`config.mk`:
```
export PLATFORM = ihp-sg13g2
export DESIGN_NAME = laser_search_ctrl_flat
export DESIGN_NICKNAME = d
export VERILOG_FILES = /design/src/rtl/laser_search_ctrl_if.sv /design/src/rtl/laser_search_ctrl.sv /design/src/flat_wrapper.sv
export SDC_FILE = /design/constraint.sdc
export NUM_CORES = 1
export LEC_CHECK = 0
export ABC_AREA = 1
export BUFFER_PORTS_ARGS = -buffer_cell sg13g2_buf_2
export CAP_MARGIN = 20
export CORE_MARGIN = 18
export CORE_UTILIZATION = 58
export DETAILED_ROUTE_END_ITERATION = 10
export PLACE_DENSITY = 0.84
export RECOVER_POWER = 50
export SYNTH_ARGS = -nofsm -noshare
export SYNTH_HDL_FRONTEND = slang
export SYNTH_SLANG_ARGS = --single-unit
```
`constraint.sdc`:
```
create_clock -name CLK -period 2.2 [get_ports CLK]
set_input_delay 0.22 -clock CLK [delete_from_list [all_inputs] [get_ports CLK]]
set_output_delay 0.22 -clock CLK [all_outputs]
set_load 0.02 [all_outputs]
```
`src/rtl/laser_search_ctrl_if.sv`:
```
// Request/response channel between the search sequencer and the shared
// coverage-count datapath.
interface laser_search_ctrl_if #(
  parameter int CW = 6
);
  logic          req_valid;
  logic          req_ready;
  logic [3:0]    req_cx;
  logic [3:0]    req_cy;
  logic [3:0]    fix_x;
  logic [3:0]    fix_y;
  logic          resp_valid;
  logic [CW-1:0] resp_cnt;

  modport master (
    output req_valid, req_cx, req_cy, fix_x, fix_y,
    input  req_ready, resp_valid, resp_cnt
  );

  modport slave (
    input  req_valid, req_cx, req_cy, fix_x, fix_y,
    output req_ready, resp_valid, resp_cnt
  );
endinterface

```
`src/rtl/laser_search_ctrl.sv`:
```
// Alternating coordinate-descent search over a 16x16 grid for two laser
// circle centers; one candidate is evaluated at a time by the shared datapath.
//
// state  | meaning
// IDLE   | waiting for start from the point loader
// ISSUE  | presenting candidate to datapath (req_valid high)
// WAIT   | request accepted, waiting for coverage count
// EVAL   | end of sweep: commit best position, decide continue/stop
// FINISH | publish final centers, DONE pulse
module laser_search_ctrl #(
  parameter int INIT_X     = 8,
  parameter int INIT_Y     = 8,
  parameter int CW         = 6,
  parameter int MAX_SWEEPS = 8
) (
  input  logic                CLK,
  input  logic                RST,
  input  logic                start,
  laser_search_ctrl_if.master bus,
  output logic                busy,
  output logic [3:0]          C1X,
  output logic [3:0]          C1Y,
  output logic [3:0]          C2X,
  output logic [3:0]          C2Y,
  output logic                DONE
);

  typedef enum logic [2:0] {IDLE, ISSUE, WAIT, EVAL, FINISH} state_t;

  state_t        state, state_nxt;
  logic [3:0]    c1x, c1y, c2x, c2y;
  logic [3:0]    cand_x, cand_y;
  logic [3:0]    best_x, best_y;
  logic [CW-1:0] best_cnt, prev_total;
  logic [1:0]    no_imp, no_imp_nxt;
  logic [7:0]    sweep, sweep_nxt;
  logic          swept;
  logic          last_cand, improve, stop, active;

  // Even sweeps move C1, odd sweeps move C2.
  assign swept      = sweep[0];
  assign last_cand  = (cand_x == 4'hF) && (cand_y == 4'hF);
  assign improve    = best_cnt > prev_total;
  assign no_imp_nxt = improve ? 2'd0 : no_imp + 2'd1;
  assign sweep_nxt  = sweep + 8'd1;
  assign stop       = (no_imp_nxt == 2'd2) || (sweep_nxt == 8'(MAX_SWEEPS));
  assign active     = (state != IDLE);

  always_ff @(posedge CLK or posedge RST) begin
    if (RST) state <= IDLE;
    else     state <= state_nxt;
  end

  always_comb begin
    state_nxt = state;
    case (state)
      IDLE:    if (start) state_nxt = ISSUE;
      ISSUE:   if (bus.req_ready) state_nxt = WAIT;
      WAIT:    if (bus.resp_valid) state_nxt = last_cand ? EVAL : ISSUE;
      EVAL:    state_nxt = stop ? FINISH : ISSUE;
      FINISH:  state_nxt = IDLE;
      default: state_nxt = IDLE;
    endcase
  end

  always_ff @(posedge CLK or posedge RST) begin
    if (RST) begin
      c1x        <= 4'(INIT_X);
      c1y        <= 4'(INIT_Y);
      c2x        <= 4'(INIT_X);
      c2y        <= 4'(INIT_Y);
      cand_x     <= '0;
      cand_y     <= '0;
      best_x     <= 4'(INIT_X);
      best_y     <= 4'(INIT_Y);
      best_cnt   <= '0;
      prev_total <= '0;
      no_imp     <= '0;
      sweep      <= '0;
      C1X        <= '0;
      C1Y        <= '0;
      C2X        <= '0;
      C2Y        <= '0;
    end else begin
      case (state)
        IDLE: if (start) begin
          c1x        <= 4'(INIT_X);
          c1y        <= 4'(INIT_Y);
          c2x        <= 4'(INIT_X);
          c2y        <= 4'(INIT_Y);
          cand_x     <= '0;
          cand_y     <= '0;
          best_x     <= 4'(INIT_X);
          best_y     <= 4'(INIT_Y);
          best_cnt   <= '0;
          prev_total <= '0;
          no_imp     <= '0;
          sweep      <= '0;
        end
        WAIT: if (bus.resp_valid) begin
          // Strict compare: on ties the earlier scan position wins.
          if (bus.resp_cnt > best_cnt) begin
            best_cnt <= bus.resp_cnt;
            best_x   <= cand_x;
            best_y   <= cand_y;
          end
          if (!last_cand) begin
            cand_x <= cand_x + 4'd1;
            if (cand_x == 4'hF) cand_y <= cand_y + 4'd1;
          end
        end
        EVAL: begin
          if (improve) begin
            if (swept) begin
              c2x <= best_x;
              c2y <= best_y;
            end else begin
              c1x <= best_x;
              c1y <= best_y;
            end
            prev_total <= best_cnt;
          end
          no_imp <= no_imp_nxt;
          sweep  <= sweep_nxt;
          if (!stop) begin
            cand_x   <= '0;
            cand_y   <= '0;
            best_cnt <= '0;
          end
        end
        FINISH: begin
          C1X <= c1x;
          C1Y <= c1y;
          C2X <= c2x;
          C2Y <= c2y;
        end
        default: ;
      endcase
    end
  end

  assign bus.req_valid = (state == ISSUE);
  assign bus.req_cx    = active ? cand_x : 4'd0;
  assign bus.req_cy    = active ? cand_y : 4'd0;
  assign bus.fix_x     = active ? (swept ? c1x : c2x) : 4'd0;
  assign bus.fix_y     = active ? (swept ? c1y : c2y) : 4'd0;
  assign busy          = active;
  assign DONE          = (state == FINISH);

endmodule

```
`src/flat_wrapper.sv`:
```
// flat-port wrapper written by rule: the top's interface ports become plain ports
module laser_search_ctrl_flat 
#(
  parameter int INIT_X     = 8,
  parameter int INIT_Y     = 8,
  parameter int CW         = 6,
  parameter int MAX_SWEEPS = 8
)
  (CLK, RST, start, busy, C1X, C1Y, C2X, C2Y, DONE, bus_req_valid, bus_req_cx, bus_req_cy, bus_fix_x, bus_fix_y, bus_req_ready, bus_resp_valid, bus_resp_cnt);
  laser_search_ctrl_if #(.CW(CW)) bus_i ();
  input  logic CLK;
  input  logic RST;
  input  logic start;
  output logic busy;
  output logic [3:0] C1X;
  output logic [3:0] C1Y;
  output logic [3:0] C2X;
  output logic [3:0] C2Y;
  output logic DONE;
  output wire logic [$bits(bus_i.req_valid)-1:0] bus_req_valid;
  output wire logic [$bits(bus_i.req_cx)-1:0] bus_req_cx;
  output wire logic [$bits(bus_i.req_cy)-1:0] bus_req_cy;
  output wire logic [$bits(bus_i.fix_x)-1:0] bus_fix_x;
  output wire logic [$bits(bus_i.fix_y)-1:0] bus_fix_y;
  input wire logic [$bits(bus_i.req_ready)-1:0] bus_req_ready;
  input wire logic [$bits(bus_i.resp_valid)-1:0] bus_resp_valid;
  input wire logic [$bits(bus_i.resp_cnt)-1:0] bus_resp_cnt;
  assign bus_req_valid = bus_i.req_valid;
  assign bus_req_cx = bus_i.req_cx;
  assign bus_req_cy = bus_i.req_cy;
  assign bus_fix_x = bus_i.fix_x;
  assign bus_fix_y = bus_i.fix_y;
  assign bus_i.req_ready = bus_req_ready;
  assign bus_i.resp_valid = bus_resp_valid;
  assign bus_i.resp_cnt = bus_resp_cnt;
  laser_search_ctrl #(.INIT_X(INIT_X), .INIT_Y(INIT_Y), .CW(CW), .MAX_SWEEPS(MAX_SWEEPS)) u_core (.CLK(CLK), .RST(RST), .start(start), .bus(bus_i), .busy(busy), .C1X(C1X), .C1Y(C1Y), .C2X(C2X), .C2Y(C2Y), .DONE(DONE));
endmodule
```
Yosys cells after proc, flatten, opt, wreduce, memory -nomap -nowiden
Index checks and enable logic that the tools add are counted.

Output and inout port bits: 35. Flip-flop bits (word level): 73. Logic and storage cells: 109. Input bits: 11.

$lt $le $gt $ge: 2. Mux-type cells: 52. Equal/unequal tests: 18. Reductions and logical operators: 16. $add $sub $neg: 4.

Operators with widths (number): $mux 4 (26); $pmux 4 s2 (6); $mux 6 (5); $pmux 4 s3 (2); $pmux 6 s3 (1); $pmux 8 s2 (1); $gt 6x6->1 (2); $mux 3 (4); $pmux 3 s4 (1); $pmux 6 s2 (1); $reduce_and 4->1 (3); $ne 2x1->1 const B (5); $ne 2x2->1 const B (5); $reduce_and 5->1 (2); $add 4x1->4 const B (2); $add 8x1->8 const B (1); $eq 4x4->1 const B (2); $eq 8x4->1 const B (1); $mux 8 (1); $eq 3x2->1 const B (2); $mux 2 (3); $reduce_and 3->1 (2); $reduce_and 6->1 (1); $reduce_bool 3->1 (2); other kinds (10) (11).

Depth between registers and ports, before layout
Gate-level depths: netlist of the first run.

Depth in word-level cells: 6. Mapped depth: 14. Depth with buffers taken out: 14.

Least setup slack after synthesis of the first run
Ideal clock, no wire load.

Path kind: register -> register. Start point: reg u_core.state[1]. End point: reg u_core.cand_y[3]. Data arrival time: 937 ps. Required time: 2075 ps. Period minus slack after synthesis: 1062 ps. Cell stages (with the launch flop): 10. Slack: 1138 ps. Buffers on the path: 0. Library setup time: 125 ps. Cell sequence: dfrbpq_1 -> nor2_2 -> nand2_2 -> inv_4 -> a22oi_1 -> nand2_2 -> nor3_2 -> nand2_2 -> nor2_1 -> a21oi_1.

Word-level cells in the longest chain between the ends: 3. Elaborated cells on any way between the ends: 11. Classes of those cells: 7 x eq/ne; 1 x mux; 3 x reduce/logical.

RTL lines: start: declaration (line laser_search_ctrl.sv:30) `state_t state, state_nxt;`; start signal: assignment (line laser_search_ctrl.sv:51) `else state <= state_nxt;`; $eq 3x2->1 or $logic_not 3->1 (tied branches) (line laser_search_ctrl.sv:85) `case (state)`; $ne 2x2->1 (no line) (tied with other cells); $reduce_and 6->1 (no line); end signal: assignment (line laser_search_ctrl.sv:109) `if (cand_x == 4'hF) cand_y <= cand_y + 4'd1;`; end: declaration (line laser_search_ctrl.sv:32) `logic [3:0] cand_x, cand_y;`.

Parallel ways exist; a longest one is shown, timed or not. A chain may end at the register's enable or synchronous reset.

Worst setup path in the final report of the first run
Start point: reg u_core.state[1]. End point: reg u_core.c2x[2].

Word-level cells in the longest chain between the ends: 3. Elaborated cells on any way between the ends: 8. Classes of those cells: 4 x eq/ne; 1 x mux; 3 x reduce/logical.

RTL lines: $eq 3x2->1 or $logic_not 3->1 (tied branches) (line laser_search_ctrl.sv:85); $ne 2x1->1 (no line) (tied with other cells); $reduce_and 4->1 (no line); end signal: assignment (line laser_search_ctrl.sv:70) `c2x <= 4'(INIT_X);`; end signal: assignment (line laser_search_ctrl.sv:89) `c2x <= 4'(INIT_X);`; end signal: assignment (line laser_search_ctrl.sv:115) `c2x <= best_x;`; end: declaration (line laser_search_ctrl.sv:31) `logic [3:0] c1x, c1y, c2x, c2y;`.

Parallel ways exist; a longest one is shown, timed or not.

==> out/qor.log, run 1 <==
INFO  run_status     result_of_the_run=finished, violations left
INFO  run_status     failed_checks=max-fanout violations
INFO  sta            layout_worst_path_cycle_share=0.7291
INFO  worst_setup_path critical-path-slowest-cell=dfrbpq_1
INFO  layout         instances_no_fill=522
INFO  floorplanning  die_area=0.02039mm^2
INFO  placement      port_buf_inserts=45
INFO  sta            timing.setup.tns=0ps
INFO  worst_setup_path criticalPathCategory=register to register
INFO  placement      placed_cells_incl_taps=498
INFO  grt            grt_first_pass_wirelength=18390um
INFO  synth          netlist_area_before_placement=0.006613mm^2
INFO  synth          postSynthAreaPerCell=15.13um^2
INFO  worst_setup_path start_kind=register
INFO  synth          synth_warnings=1
INFO  clock_network  cts.repair_timing.setup_buffer_count=0
INFO  worst_setup_path critical_path_arrival=1810ps
INFO  sta            fmax=623.4MHz
INFO  sta            final_report_max_slew_violation_count=0
INFO  synth          synthesis.nets=448
INFO  route          vias_per_cell=5.751
INFO  clock_network  clock-sinks=73
INFO  layout         post-route-cell-area=0.007472mm^2
INFO  grt            grt_usage=0.08138
INFO  synth          yosysUniqueCellTypes=27
INFO  clock_network  cts-buffers-inserted=17
INFO  route          metal4_length=341um
INFO  placement      gpl.final_weighted_congestion=0.4759
INFO  worst_setup_path r2r_setup_slk=600ps
INFO  floorplanning  taps=0
INFO  worst_setup_path critPathMostFrequentCell=buf_1
INFO  synth          netlist_instances=437
INFO  route          total_number_of_vias=3002
INFO  layout         area_growth_syn_to_layout=12.98%
INFO  floorplanning  die-width=142.8um
INFO  clock_network  clock_latency=330ps
INFO  worst_setup_path critical_path.max_stage_delay=230ps
INFO  route          drt_drc_violations_left=0
INFO  synth          synth-seq-area-share=0.5408
INFO  route          metal3WireLength=4768um
INFO  route          drtIter0Drc=227
INFO  layout         fin_nets=528
INFO  clock_network  clk_transition_reported_paths=30ps
INFO  route          antenna_viol_nets_final=0
INFO  worst_setup_path worstPathBufferInverterCount=5
INFO  worst_setup_path critPathRequiredTime=2400ps
INFO  sta            final-hold-violation-count=0
INFO  floorplanning  initial_cell_density_of_the_core=0.5890
INFO  placement      postPlaceCellArea=0.007074mm^2
INFO  layout         most_flop_heavy_register=u_core.sweep
INFO  sta            worst_pin_slew=222.9ps
INFO  sta            finalSetupViolCount=0
INFO  grt            antenna_violations_before_repair=0
INFO  sta            pins_over_their_fanout_limit=1
INFO  placement      dp.final_hpwl=8797um
INFO  worst_setup_path cp_top_family=buffers and inverters
INFO  floorplanning  ioPinCount=46
INFO  route          wl_metal2=6163um
INFO  clock_network  cts_tree=built
INFO  floorplanning  placeableCoreArea=0.01123mm^2
INFO  synth          dominantRegCellSynth=dfrbpq_1
INFO  layout         n_antenna_cell=0
INFO  route          routed_wirelength=11270um
INFO  grt            grt_max_degree=17
INFO  layout         largest_reg_flops=8
INFO  grt            number_of_global_route_vias_before_repair=2982
INFO  layout         post_route_cells_drive_above_1_share=0.1648
INFO  route          detailedRoute.firstPassIterationCount=4
INFO  floorplanning  fp-row-count=28
INFO  power          power_density_normalized_to_cell_area=643.5mW/mm^2
INFO  clock_network  cts_resized=0
INFO  clock_network  cts-root-to-sink-buffers=2
INFO  sta            relSlewSlack=0.9111
INFO  floorplanning  chipHeight=142.8um
INFO  grt            grt-ovfl-total=0
INFO  clock_network  cts_hold_repair.buffers=0
INFO  clock_network  cts_htree_levels=4
INFO  sta            fin_skew=5.106ps
INFO  power          worst_supply_voltage_drop_on_vdd=7.375mV
INFO  run            max_cap_violations=0
INFO  clock_network  clock_tree.root_cell=buf_4
INFO  worst_setup_path crit_path_end_kind=register
INFO  worst_setup_path cp_cell_sequence=inv_2, nor2_2, nand2_2, inv_4, buf_1, nand2_1, nor2b_2, nand2_2, buf_1, buf_1, nand2_1, o21ai_1
INFO  sta            final.min_clock_period=1604ps
INFO  worst_hold_path hold_path.class=input port to register
INFO  route          routed_wire_length_per_instance=21.60um
INFO  sta            rsz0062_at_grt=false
INFO  worst_setup_path crit_path_max_fanout=7
INFO  synth          synth_seq_cells=73
INFO  layout         top_regs=u_core.sweep (8), u_core.best_cnt (6), u_core.prev_total (6)
INFO  power          leakagePower=276.4nW
[metal layers]
metal	track usage	part of all wire
Metal3	0.1227	0.42
Metal2	0.2110	0.55
Metal4	0.002311	0.030
Metal5	0	0
[power breakdown]
group,internal [mW],switching (mW)
combinational,0.456,0.971
sequential,2.30,0.164
clock,0.557,0.356
total,3.32,1.49
[worst min-delay path: stages]
cell and delay (ps):
buf_2 60, nand2_2 30, nand2_1 40
[stage by stage]
| stage | total power [mW] | setup slack (ps) | hold slack, ps | utilization |
|---|---|---|---|---|
| final | 4.808 | 596.0 | 60.16 | 0.6655 |
| after global routing | 5.092 | 438.2 | 44.66 | 0.6655 |
| after CTS | 4.836 | 614.2 | 51.14 | 0.6684 |
| after detailed placement | 3.916 | 638.5 | 280.2 | 0.6301 |
| after global placement | 3.839 | 676.6 | 276.3 | 0.6301 |
| after floorplan | 3.558 | 501.0 | 264.2 | - |
[cell type report]
cell class                      count  area, um^2
Clock inverter                      7       38.10
Sequential cell                    73        3576
Fill cell                         558        3756
Clock buffer                       17       391.9
Multi-Input combinational cell    294        2537
Timing Repair Buffer               72       575.2
Inverter                           59       353.8
[cell usage after synthesis (all sizes together), types with 5 or more instances]
library cell | number | area, um^2
nand2 | 140 | 1092
nor2 | 46 | 362.9
buf | 11 | 143.3
o21ai | 44 | 399.2
nand2b | 7 | 63.50
mux2 | 6 | 108.9
dfrbpq | 73 | 3576
nand3 | 11 | 99.79
a21oi | 20 | 186.9
nor3 | 5 | 59.88
inv | 59 | 353.8
a22oi | 7 | 75.94
[cells by family after synthesis]
| logic type | count (synthesis) | synth area share |
|---|---|---|
| AOI/OAI and AO/OA | 73 | 0.1039 |
| buffers and inverters | 70 | 0.07517 |
| DFF | 73 | 0.5408 |
| muxes | 6 | 0.01646 |
| and+or+nand+nor | 215 | 0.2637 |
[path summary, 6_finish.rpt]
| path | cells after the start | from | endpoint |
|---|---|---|---|
| setup / recovery | 12 | u_core.state[1] | u_core.c2x[2] |
| hold / removal | 3 | bus_resp_cnt[0] | u_core.best_cnt[0] |
| setup reg to reg | 12 | u_core.state[1] | u_core.c2x[2] |
| hold reg to reg | 2 | u_core.C2X[1] | u_core.C2X[1] |
| max in group asynchronous | 5 | RST | u_core.C1X[0] |
| min in group asynchronous | 2 | RST | u_core.C2Y[2] |
[placed cells by master, fill, tap and decap left out, drive strengths merged]
master,netlist,final
a21o,2,2
a21oi,20,20
a22oi,7,7
and3,1,1
buf,11,89
dfrbpq,73,73
inv,59,66
mux2,6,6
nand2,140,140
nand2b,7,7
nand3,11,11
nand4,1,1
nor2,46,46
nor2b,2,2
nor3,5,5
nor4,1,1
o21ai,44,44
or2,1,1
No activity file was read; power rests on OpenSTA's default activity.
==> run 2: changes to the inputs <==
Clock period 2.2 ns to 1.5 ns, I/O delays scaled along.
==> run 2 against run 1 <==
Against the previous run: the run still ends with max-fanout violations unresolved; core utilization up 0.89 points; wire length is 1.4% lower; critical path depth down 6; largest power group unchanged.
==> out/qor.log, run 2 (synthesis gave the netlist of run 1 again) <==
INFO  route          detailedRoute.firstPassIterationCount=4 [unchanged]
INFO  route          routed_wire_length_per_instance=21.09um [-2.3%]
INFO  floorplanning  fp-row-count=28 [unchanged]
INFO  grt            number_of_global_route_vias_before_repair=3040 [+1.9%]
INFO  worst_setup_path cp_cell_sequence=buf_1, buf_1, nor2_1, a21oi_1, nor2_1, buf_2
INFO  worst_setup_path critical_path_arrival=1210ps [-600 ps]
INFO  layout         leading_cell_type_in_the_layout_fill_and_taps_excluded=nand2_1
INFO  layout         instances_no_fill=527 [+0.96%]
INFO  sta            fmax=736.5MHz
INFO  clock_network  cts_tree=built
INFO  worst_setup_path critPathRequiredTime=1350ps [-1050 ps]
INFO  worst_setup_path r2r_setup_slk=170ps [-430 ps]
INFO  layout         area_growth_syn_to_layout=14.49%
INFO  grt            antenna_violations_before_repair=0 [unchanged]
INFO  clock_network  cts-buffers-inserted=17 [unchanged]
INFO  clock_network  cts_htree_levels=4 [unchanged]
INFO  sta            worst_pin_slew=309.0ps [+86.14 ps]
INFO  route          antenna_viol_nets_final=0 [unchanged]
INFO  grt            grt_first_pass_wirelength=18060um [-1.8%]
INFO  worst_setup_path start_kind=register
INFO  route          drt_drc_violations_left=0 [unchanged]
INFO  worst_hold_path hold_path_depth=3 [unchanged]
INFO  sta            final-hold-violation-count=0 [unchanged]
INFO  clock_network  cts-root-to-sink-buffers=2 [unchanged]
INFO  floorplanning  taps=0 [unchanged]
INFO  worst_setup_path worstRegToRegCells=9 [-3]
INFO  layout         final_cell_mix=nand2_1, dfrbpq_1, inv_1
INFO  layout         fin_nets=533 [+0.95%]
INFO  placement      placed_cells_incl_taps=498 [unchanged]
INFO  sta            pins_over_their_fanout_limit=1 [unchanged]
INFO  power          leakagePower=269.3nW [-2.6%]
INFO  worst_setup_path critical_path.max_stage_delay=200ps [-30 ps]
INFO  layout         n_antenna_cell=0 [unchanged]
INFO  floorplanning  ioPinCount=46 [unchanged]
INFO  clock_network  clock-sinks=73 [unchanged]
INFO  power          share_clk_of_total_power=0.189 [about the same]
INFO  power          share_comb_of_total_power=0.300 [+0.003]
INFO  run_status     result_of_the_run=finished, violations left
INFO  run_status     failed_checks=max-fanout violations
INFO  grt            grt_max_degree=17 [unchanged]
INFO  route          drtIter0Drc=216 [-4.8%]
INFO  route          total_number_of_vias=3067 [+2.2%]
INFO  worst_setup_path criticalPathCategory=register to output port
INFO  sta            layout_worst_path_cycle_share=0.9051
INFO  clock_network  clk_transition_reported_paths=30ps [about the same]
INFO  worst_hold_path hold_path.class=input port to register
INFO  layout         post_route_cells_drive_above_1_share=0.1670 [+0.002232]
INFO  worst_setup_path r2r_path_end=u_core.best_y[1]
INFO  placement      postPlaceCellArea=0.007098mm^2 [+0.33%]
INFO  sta            rsz0062_at_grt=false
INFO  layout         largest_reg_flops=8 [unchanged]
INFO  power          total_switching_power=2.182mW [+46%]
INFO  sta            final.min_clock_period=1358ps
INFO  run            max_cap_violations=0 [unchanged]
INFO  clock_network  clock_latency=330ps [about the same]
INFO  floorplanning  placeableCoreArea=0.01123mm^2 [unchanged]
INFO  floorplanning  die-width=142.8um [unchanged]
INFO  worst_hold_path timing.hold.worst.start=bus_resp_cnt[2]
INFO  floorplanning  chipHeight=142.8um [unchanged]
INFO  placement      port_buf_inserts=45 [unchanged]
INFO  power          worst_supply_voltage_drop_on_vdd=14.93mV [+100%]
INFO  floorplanning  initial_cell_density_of_the_core=0.5890 [unchanged]
INFO  placement      dp.final_hpwl=8623um [-2.0%]
INFO  clock_network  clock_tree.root_cell=buf_4
INFO  placement      gpl.final_weighted_congestion=0.4633 [-2.6%]
INFO  power          power_density_normalized_to_cell_area=934.3mW/mm^2 [+45%]
INFO  route          routed_wirelength=11110um [-1.4%]
INFO  power          internal-power=4.892mW [+47%]
INFO  worst_hold_path min_to=u_core.best_cnt[2]
INFO  power          seq_pwr_share=0.511 [-0.002]
INFO  power          netSwitchingFraction=0.3084 [-0.001689]
INFO  route          vias_per_cell=5.820 [+1.2%]
INFO  sta            fin_skew=2.861ps [-2.245 ps]
INFO  grt            grt_usage=0.07866 [-0.002718]
INFO  floorplanning  die_area=0.02039mm^2 [unchanged]
INFO  worst_setup_path crit_path_end_kind=output port
INFO  worst_setup_path rr_startpoint=u_core.state[2]
INFO  clock_network  cts_resized=0 [unchanged]
INFO  sta            finalSetupViolCount=0 [unchanged]
INFO  worst_setup_path crit_path_max_fanout=8 [+1]
INFO  sta            timing.setup.tns=0ps [unchanged]
INFO  layout         top_regs=u_core.sweep (8), u_core.best_cnt (6), u_core.prev_total (6)
INFO  layout         utilization=0.6744 [+0.008888]
INFO  layout         post-route-cell-area=0.007571mm^2 [+1.3%]
INFO  layout         most_flop_heavy_register=u_core.sweep
INFO  sta            relSlewSlack=0.8768 [-0.03436]
INFO  worst_setup_path critical-path-slowest-cell=dfrbpq_1
INFO  grt            grt-ovfl-total=0 [unchanged]
INFO  sta            final_report_max_slew_violation_count=0 [unchanged]
-- run 2: changes by cell type in the layout (fill, tap and decap cells not counted), sizes merged --
cell         delta
dlygate4sd3     +5
-- run 2: routing by layer --
metal   wire length (um)  global-route usage  up-vias  part of all wire
Metal2              5916              0.2031     1385              0.53
Metal4               410            0.002773        2             0.037
Metal5                18                   0        -            0.0016
Metal3              4769              0.1189       72              0.43
Metal1                 -                   -     1608                 -
-- run 2: what timing repair did --
action / in CTS / in global routing
setup endpoints to repair: 0 / 0
setup buffers: 0 / 0
hold buffers: 3 / 2
endpoints found under the hold margin: 3 / 2
-- run 2: cell type report --
class | instances | area [um^2]
Inverter | 59 | 353.8
Fill cell | 571 | 3656
Clock buffer | 17 | 391.9
Sequential cell | 73 | 3576
Multi-Input combinational cell | 294 | 2537
Timing Repair Buffer | 77 | 675.0
Clock inverter | 7 | 38.10
-- run 2: worst max-delay path: cells and delay by family, from the launching register on --
kind                   cells  cell delay (ps)
AND/OR/NAND/NOR            2              120
flip-flops                 1              200
AO/OA/AOI/OAI              1               80
buffers and inverters      3              490
-- run 2: metrics by stage --
stage	hold slack (ps)	total power [mW]	setup WS, ps
after detailed placement	280.3	5.757	195.7
after floorplan	246.3	5.214	438.5
final	19.11	7.074	142.3
after CTS	4.247	7.120	126.4
after global routing	0.2648	7.492	5.529
after global placement	276.1	5.660	273.0
-- run 2: power by group through the flow --
stage / logic [mW] / clock network (mW) / registers [mW]
global placement: 2.03 / 0 / 3.63
finish: 2.12 / 1.34 / 3.62
global route: 2.38 / 1.45 / 3.66
CTS: 2.13 / 1.37 / 3.62
detailed placement: 2.11 / 0 / 3.65
floorplan: 1.60 / 0 / 3.62
-- run 2: worst max-delay path by stage --
stage	from	endpoint	slack [ps]	cells after the start
after global placement	u_core.state[2]	u_core.best_x[0]	270	9
final	u_core.sweep[0]	bus_fix_x[1]	140	6
after global routing	u_core.sweep[0]	bus_fix_x[1]	6	6
after detailed placement	u_core.state[2]	u_core.best_y[2]	200	9
after CTS	u_core.sweep[0]	bus_fix_x[1]	130	6
after floorplan	u_core.state[1]	u_core.cand_y[3]	440	9
==> run 3: changes to the inputs <==
Settings changed: SETUP_SLACK_MARGIN set to 0.4.
==> run 3 against run 2 <==
Against the previous run: the run still ends with max-fanout violations unresolved; final area is 16% higher; sequential cell count unchanged; highest routed layer is now Metal4; final cell count rose by 10%; combinational power is 58% higher; fmax grew 4.9%.
==> out/qor.log, run 3 (synthesis gave the netlist of run 1 again) <==
INFO  route          routed_wirelength=14160um [+27%]
INFO  route          drtIter0Drc=269 [+25%]
INFO  floorplanning  chipHeight=142.8um [unchanged]
INFO  worst_setup_path worstPathBufferInverterCount=3 [unchanged]
INFO  floorplanning  initial_cell_density_of_the_core=0.5890 [unchanged]
INFO  layout         post_route_cells_drive_above_1_share=0.3356 [+0.1686]
INFO  sta            layout_worst_path_cycle_share=0.8632 [-0.04196]
INFO  clock_network  clock_latency=330ps [about the same]
INFO  sta            timing.setup.tns=0ps [unchanged]
INFO  layout         final_cell_mix=nand2_1, buf_1, dfrbpq_1
INFO  placement      placed_cells_incl_taps=498 [unchanged]
INFO  grt            grt_first_pass_wirelength=20720um [+15%]
INFO  worst_hold_path hold_path.class=input port to register
INFO  sta            rsz0062_at_grt=true
INFO  worst_setup_path cp_cell_sequence=nor2_2, nand2_2, inv_8, a21oi_2, buf_1, nor2b_2, nand2_2, buf_8, o21ai_1
INFO  clock_network  clock_tree.root_cell=buf_4
INFO  layout         area_growth_syn_to_layout=32.40%
INFO  power          worst_supply_voltage_drop_on_vdd=24.46mV [+64%]
INFO  worst_setup_path critPathMostFrequentCell=nand2_2
INFO  sta            pins_over_their_fanout_limit=1 [unchanged]
INFO  power          power_density_normalized_to_cell_area=955.8mW/mm^2 [+2.3%]
INFO  route          drt_drc_violations_left=0 [unchanged]
INFO  worst_setup_path critical_path.max_stage_delay=210ps [about the same]
INFO  worst_hold_path hold_path_depth=3 [unchanged]
INFO  worst_setup_path worstSetupStartpoint=u_core.state[0]
INFO  floorplanning  placeableCoreArea=0.01123mm^2 [unchanged]
INFO  grt            grt_max_degree=17 [unchanged]
INFO  layout         instances_no_fill=581 [+10%]
INFO  power          leakagePower=234.4nW [-13%]
INFO  worst_setup_path rr_startpoint=u_core.state[0]
INFO  sta            final.hold.worst_slack=9.491ps [-9.615 ps]
INFO  sta            fin_skew=2.905ps [+0.04405 ps]
INFO  route          detailedRoute.firstPassIterationCount=5 [+1]
INFO  sta            relSlewSlack=0.9049 [+0.02814]
INFO  placement      dp.final_hpwl=8623um [unchanged]
INFO  worst_setup_path crit_path_end_kind=register
INFO  layout         utilization=0.7799 [+0.1055]
INFO  layout         fin_nets=587 [+10%]
INFO  sta            postLayoutSetupSlackWorst=205.3ps [+62.93 ps]
INFO  worst_setup_path criticalPathCategory=register to register
INFO  floorplanning  ioPinCount=46 [unchanged]
INFO  worst_setup_path worstRegToRegCells=9 [unchanged]
INFO  floorplanning  fp-row-count=28 [unchanged]
INFO  floorplanning  die-width=142.8um [unchanged]
INFO  layout         top_regs=u_core.sweep (8), u_core.best_cnt (6), u_core.prev_total (6)
INFO  layout         n_antenna_cell=0 [unchanged]
INFO  worst_hold_path timing.hold.worst.start=bus_resp_cnt[5]
INFO  worst_setup_path critPathRequiredTime=1690ps [+340 ps]
INFO  run            max_cap_violations=0 [unchanged]
INFO  grt            grt-ovfl-total=0 [unchanged]
INFO  layout         largest_reg_flops=8 [unchanged]
INFO  layout         most_flop_heavy_register=u_core.sweep
INFO  sta            fmax=772.4MHz [+4.9%]
INFO  clock_network  cts-root-to-sink-buffers=2 [unchanged]
INFO  worst_setup_path start_kind=register
INFO  placement      postPlaceCellArea=0.007098mm^2 [unchanged]
INFO  route          vias_per_cell=5.979 [+2.7%]
INFO  route          total_number_of_vias=3474 [+13%]
INFO  run_status     failed_checks=max-fanout violations
INFO  sta            final-hold-violation-count=0 [unchanged]
INFO  clock_network  cts-buffers-inserted=17 [unchanged]
INFO  clock_network  cts_htree_levels=4 [unchanged]
INFO  worst_setup_path critical_path_depth=9 [+3]
INFO  placement      port_buf_inserts=45 [unchanged]
INFO  grt            antenna_violations_before_repair=0 [unchanged]
INFO  layout         post-route-cell-area=0.008756mm^2 [+16%]
INFO  grt            number_of_global_route_vias_before_repair=3283 [+8.0%]
INFO  clock_network  clock-sinks=73 [unchanged]
INFO  route          routed_wire_length_per_instance=24.37um [+16%]
INFO  sta            final.min_clock_period=1295ps [-62.93 ps]
INFO  placement      gpl.final_weighted_congestion=0.4633 [unchanged]
INFO  sta            final_report_max_slew_violation_count=0 [unchanged]
INFO  sta            worst_pin_slew=238.5ps [-70.55 ps]
INFO  worst_setup_path crit_path_max_fanout=6 [-2]
INFO  clock_network  clk_transition_reported_paths=30ps [about the same]
INFO  power          total_power=8.369mW [+18%]
INFO  layout         leading_cell_type_in_the_layout_fill_and_taps_excluded=nand2_1
INFO  clock_network  cts_tree=built
INFO  route          antenna_viol_nets_final=0 [unchanged]
INFO  grt            grt_usage=0.09134 [+0.01268]
INFO  floorplanning  taps=0 [unchanged]
INFO  placement      post-place-ws=195.7ps [unchanged]
INFO  floorplanning  die_area=0.02039mm^2 [unchanged]
INFO  worst_setup_path cp_top_family=simple AND/OR/NAND/NOR gates
INFO  worst_setup_path critical-path-slowest-cell=dfrbpq_2
INFO  worst_setup_path critical_path_arrival=1490ps [+280 ps]
INFO  sta            finalSetupViolCount=0 [unchanged]
INFO  run_status     result_of_the_run=finished, violations left
-- run 3: changes by cell type in the layout (fill, tap and decap cells not counted), sizes merged --
| cell | delta |
|---|---|
| buf | +55 |
| dlygate4sd3 | -1 |
-- run 3: cell type report --
class                      instances  area (um^2)
inverter                          59        397.4
timing repair buffer             131         1555
multi-input combinational        294         2769
fill                             429         2471
clock inverter                     7        38.10
sequential                        73         3605
clock buffer                      17        391.9
-- run 3: path summary, 6_finish.rpt --
check,endpoint,slack (ps)
setup reg to reg,u_core.c2y[2],210
max in group asynchronous,u_core.C1X[2],820
hold / removal,u_core.best_cnt[5],9
min in group asynchronous,u_core.sweep[4],130
setup / recovery,u_core.c2y[2],210
hold reg to reg,u_core.C2X[3],290
-- run 3: worst min-delay path: cells and delay by family --
family	cells	cell delay, ps
buffers and inverters	1	70
AND/OR/NAND/NOR	2	90
-- run 3: timing repair --
action	4_1_cts	5_1_grt
pin swaps	36	32
hold buffers	3	1
endpoints found under the hold margin	3	1
setup endpoints to repair	56	84
setup buffers	36	19
gates resized for setup	107	41
-- run 3: power by group --
group | switching (mW) | internal (mW)
Clock | 0.547 | 0.817
Combinational | 1.88 | 1.47
Sequential | 0.274 | 3.38
-- run 3: routing by layer --
metal,global-route usage,up-vias,wire [um]
Metal3,0.1265,162,5382
Metal5,0,-,0
Metal2,0.2503,1592,7806
Metal1,-,1720,-
Metal4,0.003929,0,972
